<file path="config.mk">
export PLATFORM = asap7
export DESIGN_NAME = wb_queue
export DESIGN_NICKNAME = d
export VERILOG_FILES = /design/src/rtl/wb_queue.sv
export SDC_FILE = /design/constraint.sdc
export NUM_CORES = 1
export LEC_CHECK = 0
export BUFFER_PORTS_ARGS = -buffer_cell BUFx2_ASAP7_75t_R
export CAP_MARGIN = 30
export CORE_MARGIN = 1
export CORE_UTILIZATION = 61
export CORNER = WC
export DETAILED_ROUTE_END_ITERATION = 8
export MAX_ROUTING_LAYER = M5
export PLACE_DENSITY = 0.83
export SETUP_SLACK_MARGIN = 2.0
export SLEW_MARGIN = 5
export SYNTH_ARGS = -nofsm -noshare
export SYNTH_HDL_FRONTEND = slang
export SYNTH_SLANG_ARGS = --single-unit
export TNS_END_PERCENT = 50
</file>
<file path="constraint.sdc">
# times in ps, capacitances in fF
create_clock -name clk -period 650 [get_ports clk]
set_input_delay 32.5 -clock clk [delete_from_list [all_inputs] [get_ports clk]]
set_output_delay 32.5 -clock clk [all_outputs]
set_load 1 [all_outputs]
</file>
<file path="src/rtl/wb_queue.sv">
// wb_queue: pending register-file write queue.
// A circular FIFO of {sel, data} writes that drains into a registered
// write port (wen/selRd/rd) whenever stall is low. Two combinational
// lookups (Rs, Rt) report the youngest pending write to a register, so a
// reader can forward data that has not reached the register file yet.
//
// Handshake: a request transfers on a rising edge where inValid and inReady
// are both high. inReady does not depend on inValid. When the queue is full,
// inReady is still high if an entry drains at the same edge, so a full queue
// can accept a write while it drains and keep its count.
module wb_queue #(
    parameter int DEPTH = 4
) (
    input  logic                     clk,
    input  logic                     rst,
    input  logic                     inValid,
    output logic                     inReady,
    input  logic [3:0]               inSel,
    input  logic [15:0]              inData,
    input  logic                     stall,
    output logic                     wen,
    output logic [3:0]               selRd,
    output logic [15:0]              rd,
    input  logic [3:0]               selRs,
    input  logic [3:0]               selRt,
    output logic                     hitRs,
    output logic                     hitRt,
    output logic [15:0]              fwdRs,
    output logic [15:0]              fwdRt,
    output logic [$clog2(DEPTH):0]   count,
    output logic                     empty
);

    localparam int PW = $clog2(DEPTH);
    localparam int CW = PW + 1;
    localparam logic [CW-1:0] FULL = CW'(DEPTH);

    logic [3:0]    memSel  [DEPTH];
    logic [15:0]   memData [DEPTH];
    logic [PW-1:0] head;
    logic [PW-1:0] tail;
    logic          push;
    logic          pop;

    // Drain whenever something is queued and the consumer is not stalled.
    assign pop     = (count != '0) && !stall;
    assign inReady = (count != FULL) || pop;
    assign push    = inValid && inReady;
    assign empty   = (count == '0);

    // Entry storage; contents are only observable through valid slots.
    always_ff @(posedge clk) begin
        if (push) begin
            memSel[tail]  <= inSel;
            memData[tail] <= inData;
        end
    end

    // Pointers, occupancy and the registered write port.
    always_ff @(posedge clk or negedge rst) begin
        if (!rst) begin
            head  <= '0;
            tail  <= '0;
            count <= '0;
            wen   <= 1'b0;
            selRd <= '0;
            rd    <= '0;
        end else begin
            wen <= pop;
            if (push) begin
                tail <= tail + PW'(1);
            end
            if (pop) begin
                head  <= head + PW'(1);
                selRd <= memSel[head];
                rd    <= memData[head];
            end
            case ({push, pop})
                2'b10:   count <= count + CW'(1);
                2'b01:   count <= count - CW'(1);
                default: count <= count;
            endcase
        end
    end

    // Hazard lookup: scan oldest to youngest so the youngest match wins;
    // the output stage is older than every queued entry, so it goes first.
    always_comb begin
        logic [PW-1:0] idx;
        idx   = '0;
        hitRs = 1'b0;
        fwdRs = '0;
        hitRt = 1'b0;
        fwdRt = '0;
        if (wen && (selRd == selRs)) begin
            hitRs = 1'b1;
            fwdRs = rd;
        end
        if (wen && (selRd == selRt)) begin
            hitRt = 1'b1;
            fwdRt = rd;
        end
        for (int i = 0; i < DEPTH; i++) begin
            idx = head + PW'(i);
            if (CW'(i) < count) begin
                if (memSel[idx] == selRs) begin
                    hitRs = 1'b1;
                    fwdRs = memData[idx];
                end
                if (memSel[idx] == selRt) begin
                    hitRt = 1'b1;
                    fwdRt = memData[idx];
                end
            end
        end
    end

endmodule

</file>
Word level (Yosys, flattened, before mapping)
Memories as Yosys holds them, arrays and structs flattened.
Cells that the tools add are included.
- flip-flop bits (word level): 28
- bits in writable memories: 80
- input port bits: 32
- output and inout port bits: 60
- word-level logic and storage cells: 79
- memories kept: 2
- memory list (memory ; depth ; bits a word ; read ports ; clocked after memory_dff ; write ports ; line ; source):
    memData ; 4 ; 16 ; 4 ; 0 ; 1 ; 39 ; logic [15:0] memData [DEPTH];
    memSel ; 4 ; 4 ; 4 ; 0 ; 1 ; 38 ; logic [3:0] memSel [DEPTH];
- add/subtract/negate cells: 6
- $lt $le $gt $ge: 4
- eq/ne operators: 13
- muxes and demuxes: 39
- reduce and logical (&&, ||, !) cells: 9
- operators by type and width (kind ; number):
    $mux W16 ; 18
    $eq A4 B4 Y1 ; 10
    $mux W1 ; 20
    $lt A1 B3 Y1 const A ; 2
    $lt A2 B3 Y1 const A ; 2
    $pmux W3 S2 ; 1
    $add A2 B1 Y2 const B ; 2
    $add A2 B2 Y2 const B ; 2
    $logic_and A1 B1 Y1 ; 4
    $add A3 B1 Y3 const B ; 1
    $logic_not A3 Y1 ; 1
    $ne A3 B3 Y1 const B ; 1
    $reduce_bool A3 Y1 ; 1
    $sub A3 B1 Y3 const B ; 1
    $eq A2 B1 Y1 const B ; 1
    $eq A2 B2 Y1 const B ; 1
    $reduce_bool A2 Y1 ; 1
    $logic_not A1 Y1 ; 1
    $logic_or A1 B1 Y1 ; 1

Depth between registers and ports, before layout
Gate-level depths: netlist of the first run.
- depth after elaboration: 11
- depth in mapped cells: 11
- mapped depth without buffers: 8

Worst setup path after synthesis of the first run
OpenSTA, ideal clock, no wires.
- path kind: flip-flop to output port
- start point: register head[0]
- end point: output fwdRt[14]
- data arrival time: 565.3 ps
- required time: 617.5 ps
- slack: 52.2 ps
- cell stages (with the launch flop): 10
- buffers on the path: 3
- cell sequence: DFFASRHQNx1 BUFx6f BUFx6f OA211x2 NOR2x1 XNOR2x2 OR5x1 BUFx2 OA211x2 AO221x1
- longest elaborated chain between the ends: 10
- elaborated cells on any way between the ends: 17
- classes of those cells: 3 x add/sub; 4 x eq/ne; 8 x mux; 2 x memory
- RTL lines (element ; line ; source):
    start, declared ; 40 ; logic [PW-1:0] head;
    start signal, assigned ; 74 ; head <= head + PW'(1);
    branches (longest 9 deep; another with $mem_v2 Z4 W4) ; -- ;
    $mux W16 (*) ; 105 ; if (CW'(i) < count) begin
    end, declared ; 29 ; output logic [15:0] fwdRt,
Mark *: on every way between the ends.

Worst setup path in the final report of the first run
- start point: register head[0]
- end point: output fwdRs[6]
- longest elaborated chain between the ends: 10
- elaborated cells on any way between the ends: 17
- classes of those cells: 3 x add/sub; 4 x eq/ne; 8 x mux; 2 x memory
- RTL lines (element ; line ; source):
    branches (longest 9 deep; another with $mem_v2 Z4 W4) ; -- ;
    $mux W16 (*) ; 105 ;
    end, declared ; 28 ; output logic [15:0] fwdRs,
Marked as above.

==> results of run 1 <==
==> final timing paths <==
kind,to
min,memData[2][8]
min reg2reg,memData[1][13]
max reg2reg,memData[3][14]
min in group asynchronous,tail[0]
max,fwdRs[6]
max in group asynchronous,rd[7]
==> kinds of logic (layout without fill, tap and decap cells) <==
| group | count (synthesis) | in the layout | synth area share, % |
|---|---|---|---|
| compound gates | 409 | 409 | 34.5 |
| simple gates | 348 | 349 | 24.1 |
| buf+inv | 185 | 282 | 8.72 |
| flops | 108 | 108 | 26.2 |
| xor+xnor | 51 | 51 | 6.40 |
| other cells | 1 | 28 | 0.0338 |
==> area by class of cell <==
cell class / count / area, um2
multi-input cells: 809 / 84.6
inverters: 88 / 3.97
fillers: 1129 / 63.4
clock buffers: 9 / 0.919
repair buffers: 178 / 14.8
flip-flops and latches: 108 / 33.9
tie cells: 28 / 1.22
clock inverters: 7 / 1.94
well taps: 106 / 3.09
==> sequential cells by signal (all words and copies together) (netlist names) <==
name     cells
count        3
head         2
memData     64
memSel      16
rd          16
selRd        4
tail         2
wen          1
==> worst register-to-register path, stage delays in order, from the launching register on <==
cell and delay (ps):
DFFASRHQNx1 105, BUFx2 53, INVx1 38, OR4x1 50, AND3x1 54, AND2x2 80, BUFx2 77, NOR2x1 25
AO21x1 35
==> power groups by stage <==
stage / combinational, mW / sequential [mW] / clock (mW)
floorplan: 0.903 / 0.374 / 0
detailed placement: 1.04 / 0.386 / 0
CTS: 1.06 / 0.380 / 0.0896
finish: 1.09 / 0.381 / 0.0890
global route: 1.13 / 0.387 / 0.0943
global placement: 1.03 / 0.385 / 0
==> cell usage after synthesis (all sizes together) <==
cell type and count:
AND2 83, AND3 22, AND4 16, AND5 6
AO21 158, AO211 2, AO221 65, AO32 2
AOI21 35, AOI22 1, BUF 97, DFFASRHQN 28
DFFHQN 80, INV 88, NAND2 69, NAND3 1
NOR2 123, NOR3 1, OA21 47, OA211 91
OA31 1, OAI21 7, OR2 4, OR3 15
OR4 2, OR5 6, TIEHI 1, XNOR2 38
XOR2 13
==> per-layer routing <==
layer  track usage [%]  vias to the layer above  wire [um]
M1                   -                     4074          -
M2                34.2                     5552       1180
M3                22.3                      914       1300
M4                4.36                       86        460
M5                1.88                        0         52
M6                   -                        0          0
M7                   -                        -          0
==> timing repair <==
action,4_1_cts,5_1_grt
hold buffers,45,0
setup buffers,0,1
resized for setup,11,32
cloned,1,3
setup endpoints to repair,34,34
endpoints found under the hold margin,86,0
pin swaps,1,13
==> through the flow <==
step / setup TNS, ps / hold WS, ps / power, mW / cell area (um2) / std cells
after floorplan: 0 / 4.25 / 1.28 / 131 / 1129
final: -2827 / 6.36 / 1.56 / 144 / 1333
after global placement: -1.40 / 32.9 / 1.42 / 137 / 1267
after global routing: -3415 / 3.25 / 1.61 / 144 / 1333
after CTS: -2931 / 6.61 / 1.53 / 143 / 1329
after detailed placement: -7.13 / 33.2 / 1.43 / 137 / 1267
==> impl_results.md, run 1 <==
* Critical path, cell by cell: BUFx6f > BUFx4f > NAND2x1 > OA211x2 > BUFx2 > OA211x2 > AOI21x1 > OA31x2 > AO221x1 > AO221x1 > BUFx2
* CP max stage cell: DFFASRHQNx1
* Crit. Startpoint: head[0]
* Logic gate share of total power at 69.9%
* Static leakage at 1640 nW
* Critical path type: flop to output pin
* Num Clock Sinks at 108
* Worst path arrival time at 716 ps
* Worst slack, placed at -3.64 ps
* RePlAce Congestion at 0.715
* Worst-case reg-to-reg path depth at 8
* Largest net degree at the start of global routing at 70
* Actual slew at the worst max-slew pin at 205 ps
* DRC at 0
* Hold depth at 4
* CTS tree: built
* Core area at 208 um2
* IO Pins at 92
* Max VDD drop at 0.00361 V
* Row count at 53
* Internal Power at 0.878 mW
* Max Slew Vio Count at 0
* Minimum clock period at 748 ps
* N_diodes at 0
* Die Wd at 16.6 um
* Final WS setup at -98.2 ps
* Post-DRT Antenna Nets at 0
* Util after Layout at 69.5%
* Crit path depth at 11
* DP Wirelength at 2190 um
* Hold Vio Cnt, Final at 0
* Number of global-route vias before repair at 9,042
* Clock Path Buffers at 2
* Initial DRC count at 462
* Post-synthesis sequential area ratio at 26.2%
* Flop pwr share at 24.4%
* Post-synth top area share at 18.0%
* Clock power share at 5.7%
* DR WL/cell at 2.24 um
* CP Max Fanout at 16
* Synth area leader: DFFHQNx1
* FF-to-FF Start: count[1]
* Unique masters post-synth at 34
* Starting Density at 62.3%
* All-Layer GR Usage at 16.6%
* Ratio of cells with drive above 1 in the final layout at 39.1%
* Via count at 10,600
* Net Sw Frac at 43.5%
* Worst EP required at 618 ps
* Commonest non-fill, non-tap cell in the layout: AO21x1
* Cells after synthesis at 1,102
* I/O Buffers at 91
* Most frequent cells in the layout: 153 x AO21x1, 136 x BUFx2, 123 x NOR2x1
* P_sw at 0.679 mW
* Skew-Pair Late Insertion Delay at 104 ps
* Min-delay src: inData[8]
* Endpoints failing setup at 34
* Synth warnings at 1
* R2r setup slk at 131 ps
* Die Area at 274 um2
* Synthesized flop and latch total at 108
* Syn Std Cell Area at 129 um2
* RSZ-0062 raised after global routing: true
* Synth top area cells: DFFHQNx1 18%, AO21x1 11%, NOR2x1 8.3%, DFFASRHQNx1 8.2%, OA211x2 8.2%
* Slew margin rel. at 36.0%
* Clock Tree Root: BUFx4
* Critical Path End Type: output pin
* CP delay by family, top: compound AO/OA/AOI/OAI gates
* Crit share post-route at 115%
* Clk pin slew, worst setup/hold paths at 61 ps
* WL final at 2990 um
* WP buf/inv at 4
* Remaining Overflow, GRT at 0
* NumNets Final at 1,254
* Number of buffers created by CTS at 9
* Drt via density at 7.97
* Worst hold path type: input port to flop
* Max frequency at 1340 MHz
* Layout Skew at 11.1 ps
* Die Span Y at 16.6 um
* P&R area growth vs syn at 11.6%
* Violated checks: negative setup slack
* Power Density at 10,800 nW/um2
* H-tree levels at 3
* Outcome: complete, but fails checks
* Crit start category: flop
* Avg Cell Area, Syn at 0.117 um2
* Max_cap viols at 0
* Crit-path max cell delay at 98 ps
* Global-route wire length before repair at 4660 um
* Drt pass-1 iters at 4
Power figures use the tool's default switching activity.
==> run 2: changes to the inputs <==
Settings changed: PLACE_DENSITY 0.83 to 0.93.
==> run 2 against run 1 <==
Against the previous run:
- the run still ends with negative setup slack unresolved
- via count is 2.6% higher
- sequential cell count is the same
- first-iteration DRC count up 0.22%
- power down 0.77%
- sequential share of layout area is 0.093 points higher
- maximum frequency shrank 1.2%
- setup slack worse by 9.2 ps
- clock-buffer cell count unchanged
- critical path type unchanged
==> impl_results.md, run 2 (synthesis gave the netlist of run 1 again) <==
* WL final at 2930 um
* Outcome: complete, but fails checks
* Largest net degree at the start of global routing at 81
* Final WS setup at -107 ps
* Crit start category: flop
* N_diodes at 0
* FF-to-FF Start: count[1]
* Die Wd at 16.6 um
* Clock Path Buffers at 2
* Minimum clock period at 757 ps
* Max frequency at 1320 MHz
* Drt pass-1 iters at 4
* IO Pins at 92
* Finished Layout Cells at 1,328
* Worst-case reg-to-reg path depth at 8
* DRC at 0
* Total Power at 1.55 mW
* DR WL/cell at 2.20 um
* Max FFs per register at 64
* CP Max Fanout at 17
* P&R area growth vs syn at 11.2%
* CP max stage cell: DFFASRHQNx1
* Worst hold path type: input port to flop
* Number of global-route vias before repair at 9,176
* Placed Area at 136 um2
* Initial DRC count at 463
* Max Slew Vio Count at 0
* Critical path, cell by cell: BUFx3 > BUFx6f > NAND2x1 > OA211x2 > NOR2x1 > XNOR2x2 > OR5x1 > BUFx6f > OA211x2 > AO221x1 > BUFx2
* Die Area at 274 um2
* Finished Cell Area at 144 um2
* Endpoints failing setup at 34
* Worst slack, placed at 7.91 ps
* Critical path type: flop to output pin
* Violated checks: negative setup slack
* Starting Density at 62.3%
* All-Layer GR Usage at 16.1%
* Largest regs: memData: 64 flops, memSel: 16 flops, rd: 16 flops
* I/O Buffers at 91
* Actual slew at the worst max-slew pin at 197 ps
* Core area at 208 um2
* Clk pin slew, worst setup/hold paths at 58 ps
* Hold Vio Cnt, Final at 0
* DP Wirelength at 2120 um
* Clock Tree Root: BUFx4
* Num Clock Sinks at 108
* H-tree levels at 3
* Via count at 10,900
* CP delay by family, top: compound AO/OA/AOI/OAI gates
* Most frequent cells in the layout: 154 x AO21x1, 132 x BUFx2, 122 x NOR2x1
* RSZ-0062 raised after global routing: true
* Row count at 53
* Drt via density at 8.21
* Placed insts at 1,260
* Ratio of cells with drive above 1 in the final layout at 38.7%
* TNS Setup at -3082 ps
* Number of buffers created by CTS at 9
* Largest Register: memData
* Hold Path Sink: count[0]
* Slew margin rel. at 38.6%
* Crit-path max cell delay at 100 ps
* Layout Skew at 10.1 ps
* Static leakage at 1640 nW
* Post-DRT Antenna Nets at 0
* Crit. Startpoint: head[0]
* Global-route wire length before repair at 4590 um
* Critical Path End Type: output pin
* Max_cap viols at 0
* NumNets Final at 1,249
* RR Endpoint: memData[0][12]
* Skew-Pair Late Insertion Delay at 104 ps
* Worst EP required at 618 ps
* Worst path arrival time at 725 ps
* CTS tree: built
* Max VDD drop at 0.00374 V
* WP buf/inv at 4
* RePlAce Congestion at 0.682
* Die Span Y at 16.6 um
* Hold depth at 3
* Crit share post-route at 117%
* Remaining Overflow, GRT at 0
* R2r setup slk at 106 ps
* Power Density at 10,700 nW/um2
* Min-delay src: inValid
* Commonest non-fill, non-tap cell in the layout: AO21x1
[run 2: layout make-up]
class / instances / area [um2]
tap: 106 / 3.09
clock buffer: 9 / 0.919
fill: 997 / 64.0
multi-input combinational: 808 / 84.4
clock inverter: 7 / 1.88
timing repair buffer: 174 / 14.5
tie: 28 / 1.22
inverter: 88 / 3.95
sequential: 108 / 33.9
[run 2: worst max path at each step]
| stage | end | cells after the start |
|---|---|---|
| floorplan | fwdRt[14] | 9 |
| global placement | fwdRs[0] | 10 |
| detailed placement | fwdRs[6] | 10 |
| CTS | fwdRs[6] | 10 |
| global route | fwdRs[6] | 11 |
| finish | fwdRs[14] | 11 |
[run 2: metrics by stage]
step / utilization, % / hold slack [ps]
5_1_grt: 69.2 / 2.30
6_report: 69.2 / 7.53
4_1_cts: 69.2 / 3.79
3_5_place_dp: 65.6 / 31.1
2_1_floorplan: - / 4.25
3_3_place_gp: 65.6 / 31.0
[run 2: routing by layer]
layer / routed length [um] / part of all wire (%) / track usage [%] / vias to the layer above
M3: 1310 / 45 / 22.1 / 1041
M7: 0 / 0 / - / -
M5: 88 / 3.0 / 3.22 / 0
M6: 0 / 0 / - / 0
M4: 424 / 14 / 2.42 / 108
M2: 1110 / 38 / 32.9 / 5692
M1: - / - / - / 4066
[run 2: power by group]
part / switching, mW / internal (mW) / total, mW
logic: 0.516 / 0.550 / 1.07
clock network: 0.0638 / 0.0290 / 0.0929
registers: 0.0902 / 0.296 / 0.387
total: 0.671 / 0.875 / 1.55
[run 2: worst reg2reg max path: stages (launching register included)]
cell and delay [ps]:
DFFASRHQNx1 104, BUFx2 52, INVx1 40, OR4x1 51
AND2x2 44, AND3x1 94, BUFx6f 72, NOR2x1 48
AO21x1 37
[run 2: repair_timing]
item                       in CTS  in global routing
setup endpoints to repair      34                 34
hold endpoints to repair      109                  0
pin swaps                       3                  4
gates resized for setup        34                  4
hold buffers                   45                  0
setup buffers                   3                  0
gates cloned                    4                  0
==> run 3: changes to the inputs <==
--- a/config.mk
+++ b/config.mk
@@ -15,3 +15,2 @@
 export PLACE_DENSITY = 0.93
-export SETUP_SLACK_MARGIN = 2.0
 export SLEW_MARGIN = 5
==> constraint.sdc (replaced) <==
# times in ps, capacitances in fF
create_clock -name clk -period 650 [get_ports clk]
set_input_delay 97.5 -clock clk [delete_from_list [all_inputs] [get_ports clk]]
set_output_delay 97.5 -clock clk [all_outputs]
set_load 1 [all_outputs]
==> run 3 against run 2 <==
Against the previous run:
- the flow still finishes with violations (negative setup slack)
- setup slack lost 52 ps
- core utilization up 0.84 points
- register-to-register slack gained 2 ps
- design area is 1.2% higher
- clock-buffer cell count increased by 1
- final cell count increased by 0.68%
- sequential cell count is the same
- critical path depth shrank 1
- via count fell by 0.88%
- power is 5.2% higher
- critical endpoint is now fwdRt[0]
- largest cell class unchanged
==> impl_results.md, run 3 (synthesis gave the netlist of run 1 again) <==
* Largest Register: memData
* Violated checks: negative setup slack
* Crit-path max cell delay at 110 ps
* Clock Tree Root: BUFx4
* CP max stage cell: DFFASRHQNx1
* Multi-input gate area at 84.6 um2
* Die Span Y at 16.6 um
* Num Clock Sinks at 108
* Hold Vio Cnt, Final at 0
* Max FFs per register at 64
* Initial DRC count at 418
* Wire length on M4 at 476 um
* FF-to-FF Start: count[1]
* Internal Power at 0.937 mW
* Final WS setup at -159 ps
* Via count at 10,800
* Logic gate share of total power at 70.0%
* Remaining Overflow, GRT at 0
* Skew-Pair Late Insertion Delay at 105 ps
* Total Power at 1.63 mW
* Crit share post-route at 125%
* Crit path depth at 10
* Row count at 53
* Worst EP required at 553 ps
* CP delay by family, top: compound AO/OA/AOI/OAI gates
* Crit. Startpoint: head[0]
* Power Density at 11,200 nW/um2
* DRC at 0
* Minimum clock period at 809 ps
* CP Capture Point: fwdRt[0]
* DR WL/cell at 2.21 um
* Placed insts at 1,317
* H-tree levels at 3
* Most frequent cells in the layout: 152 x AO21x1, 124 x BUFx2, 122 x NOR2x1
* Ratio of cells with drive above 1 in the final layout at 39.2%
* P_sw at 0.688 mW
* IO Pins at 92
* Cell mode on critical path: OA211x2
* Static leakage at 1700 nW
* Flop pwr share at 23.5%
* Actual slew at the worst max-slew pin at 209 ps
* Endpoints failing setup at 34
* Outcome: complete, but fails checks
* NumNets Final at 1,258
* Starting Density at 62.3%
* Slew margin rel. at 34.7%
* Clock power share at 6.5%
* Critical path type: flop to output pin
* CTS tree: built
* Worst hold path type: input port to async pin
* Number of global-route vias before repair at 9,211
* Worst-case reg-to-reg path depth at 8
* Worst path arrival time at 712 ps
* Die Area at 274 um2
* Reg area at 33.9 um2
* Commonest non-fill, non-tap cell in the layout: AO21x1
* P&R area growth vs syn at 12.5%
* Clk pin slew, worst setup/hold paths at 56 ps
* Largest regs: memData: 64 flops, memSel: 16 flops, rd: 16 flops
* Filler instances at 990
* Global-route wire length before repair at 4580 um
* RePlAce Congestion at 0.680
* WL final at 2960 um
* Post-DRT Antenna Nets at 0
* Critical Path End Type: output pin
* Max Slew Vio Count at 0
* Drt via density at 8.09
* Crit start category: flop
* Util after Layout at 70.1%
* Drt pass-1 iters at 4
* DP Wirelength at 2210 um
* Critical path, cell by cell: BUFx5 > NAND2x1 > OA211x2 > OR2x2 > XNOR2x2 > OR5x1 > BUFx6f > OA211x2 > AO221x1 > BUFx2
* Net Sw Frac at 42.3%
* N_diodes at 0
* Clock Path Buffers at 2
* RR Endpoint: memData[2][1]
* R2r setup slk at 108 ps
* I/O Buffers at 91
* Largest net degree at the start of global routing at 77
* M3 WL at 1320 um
* RSZ-0062 raised after global routing: true
* Layout Skew at 10.3 ps
* Max VDD drop at 0.00349 V
* WP buf/inv at 3
* Core area at 208 um2
* Finished Layout Cells at 1,337
* Max_cap viols at 0
* Wire length on M2 at 1080 um
* Number of buffers created by CTS at 9
* CP Max Fanout at 17
* All-Layer GR Usage at 16.1%
* Die Wd at 16.6 um
* Max frequency at 1240 MHz
-- run 3: changes by cell type in the layout (fill, tap and decap cells not counted), sizes merged --
| cell | delta |
|---|---|
| OA31 | +1 |
| BUF | +8 |
| CKINVDC | -1 |
| INV | +1 |
-- run 3: layout make-up --
type | count | area share (%)
Clock buffer | 10 | 0.931
Clock inverter | 6 | 1.15
Inverter | 88 | 2.71
Multi-Input combinational cell | 809 | 58.1
Sequential cell | 108 | 23.3
Tap cell | 106 | 2.12
Tie cell | 28 | 0.841
Timing Repair Buffer | 181 | 10.8
Timing Repair inverter | 1 | 0.0300
-- run 3: power by group through the flow --
stage	clock, mW	combinational, mW	sequential (mW)
2_1_floorplan	0	0.906	0.374
3_3_place_gp	0	1.08	0.386
3_5_place_dp	0	1.11	0.388
4_1_cts	0.105	1.12	0.382
5_1_grt	0.110	1.18	0.388
6_report	0.105	1.14	0.383
-- run 3: through the flow --
stage	cell area [um2]	setup TNS (ps)	setup WS, ps	hold slack (ps)
after CTS	145	-4899	-149	15.6
after global routing	146	-5711	-174	9.23
after floorplan	131	0	1.36	69.3
after global placement	142	-620	-25.1	106
after detailed placement	142	-800	-30.7	106
final	146	-5205	-159	12.4
-- run 3: worst min-delay path by stage --
stage,cells after the start,start,to,slack (ps)
after floorplan,0,rst,count[0],69
after global placement,2,memData[1][0],memData[1][0],106
after detailed placement,2,memData[1][11],memData[1][11],106
after CTS,1,rst,tail[0],16
after global routing,1,rst,tail[1],9
final,1,rst,tail[0],12
-- run 3: worst register-to-register path, delay by kind of cell, from the launching register on --
kind,cells,stage delay (ps)
AND/OR/NAND/NOR,4,202
buffers and inverters,3,190
flip-flops,1,104
AO/OA/AOI/OAI,1,40
-- run 3: repair_timing --
item / in CTS / in global routing
endpoints found under the setup margin: 34 / 34
resized for setup: 24 / 2
pin swaps: 3 / 1
hold buffers: 0 / 0
setup buffers: 0 / 1
hold endpoints to repair: 0 / 0
gates cloned: 0 / 3
-- run 3: metal layers --
layer,vias up,part of all wire (%),track usage (%)
M1,4083,-,-
M2,5587,37,33.1
M3,1033,45,22.2
M4,108,16,3.28
M5,0,2.6,2.24
M6,0,0,-
M7,-,0,-
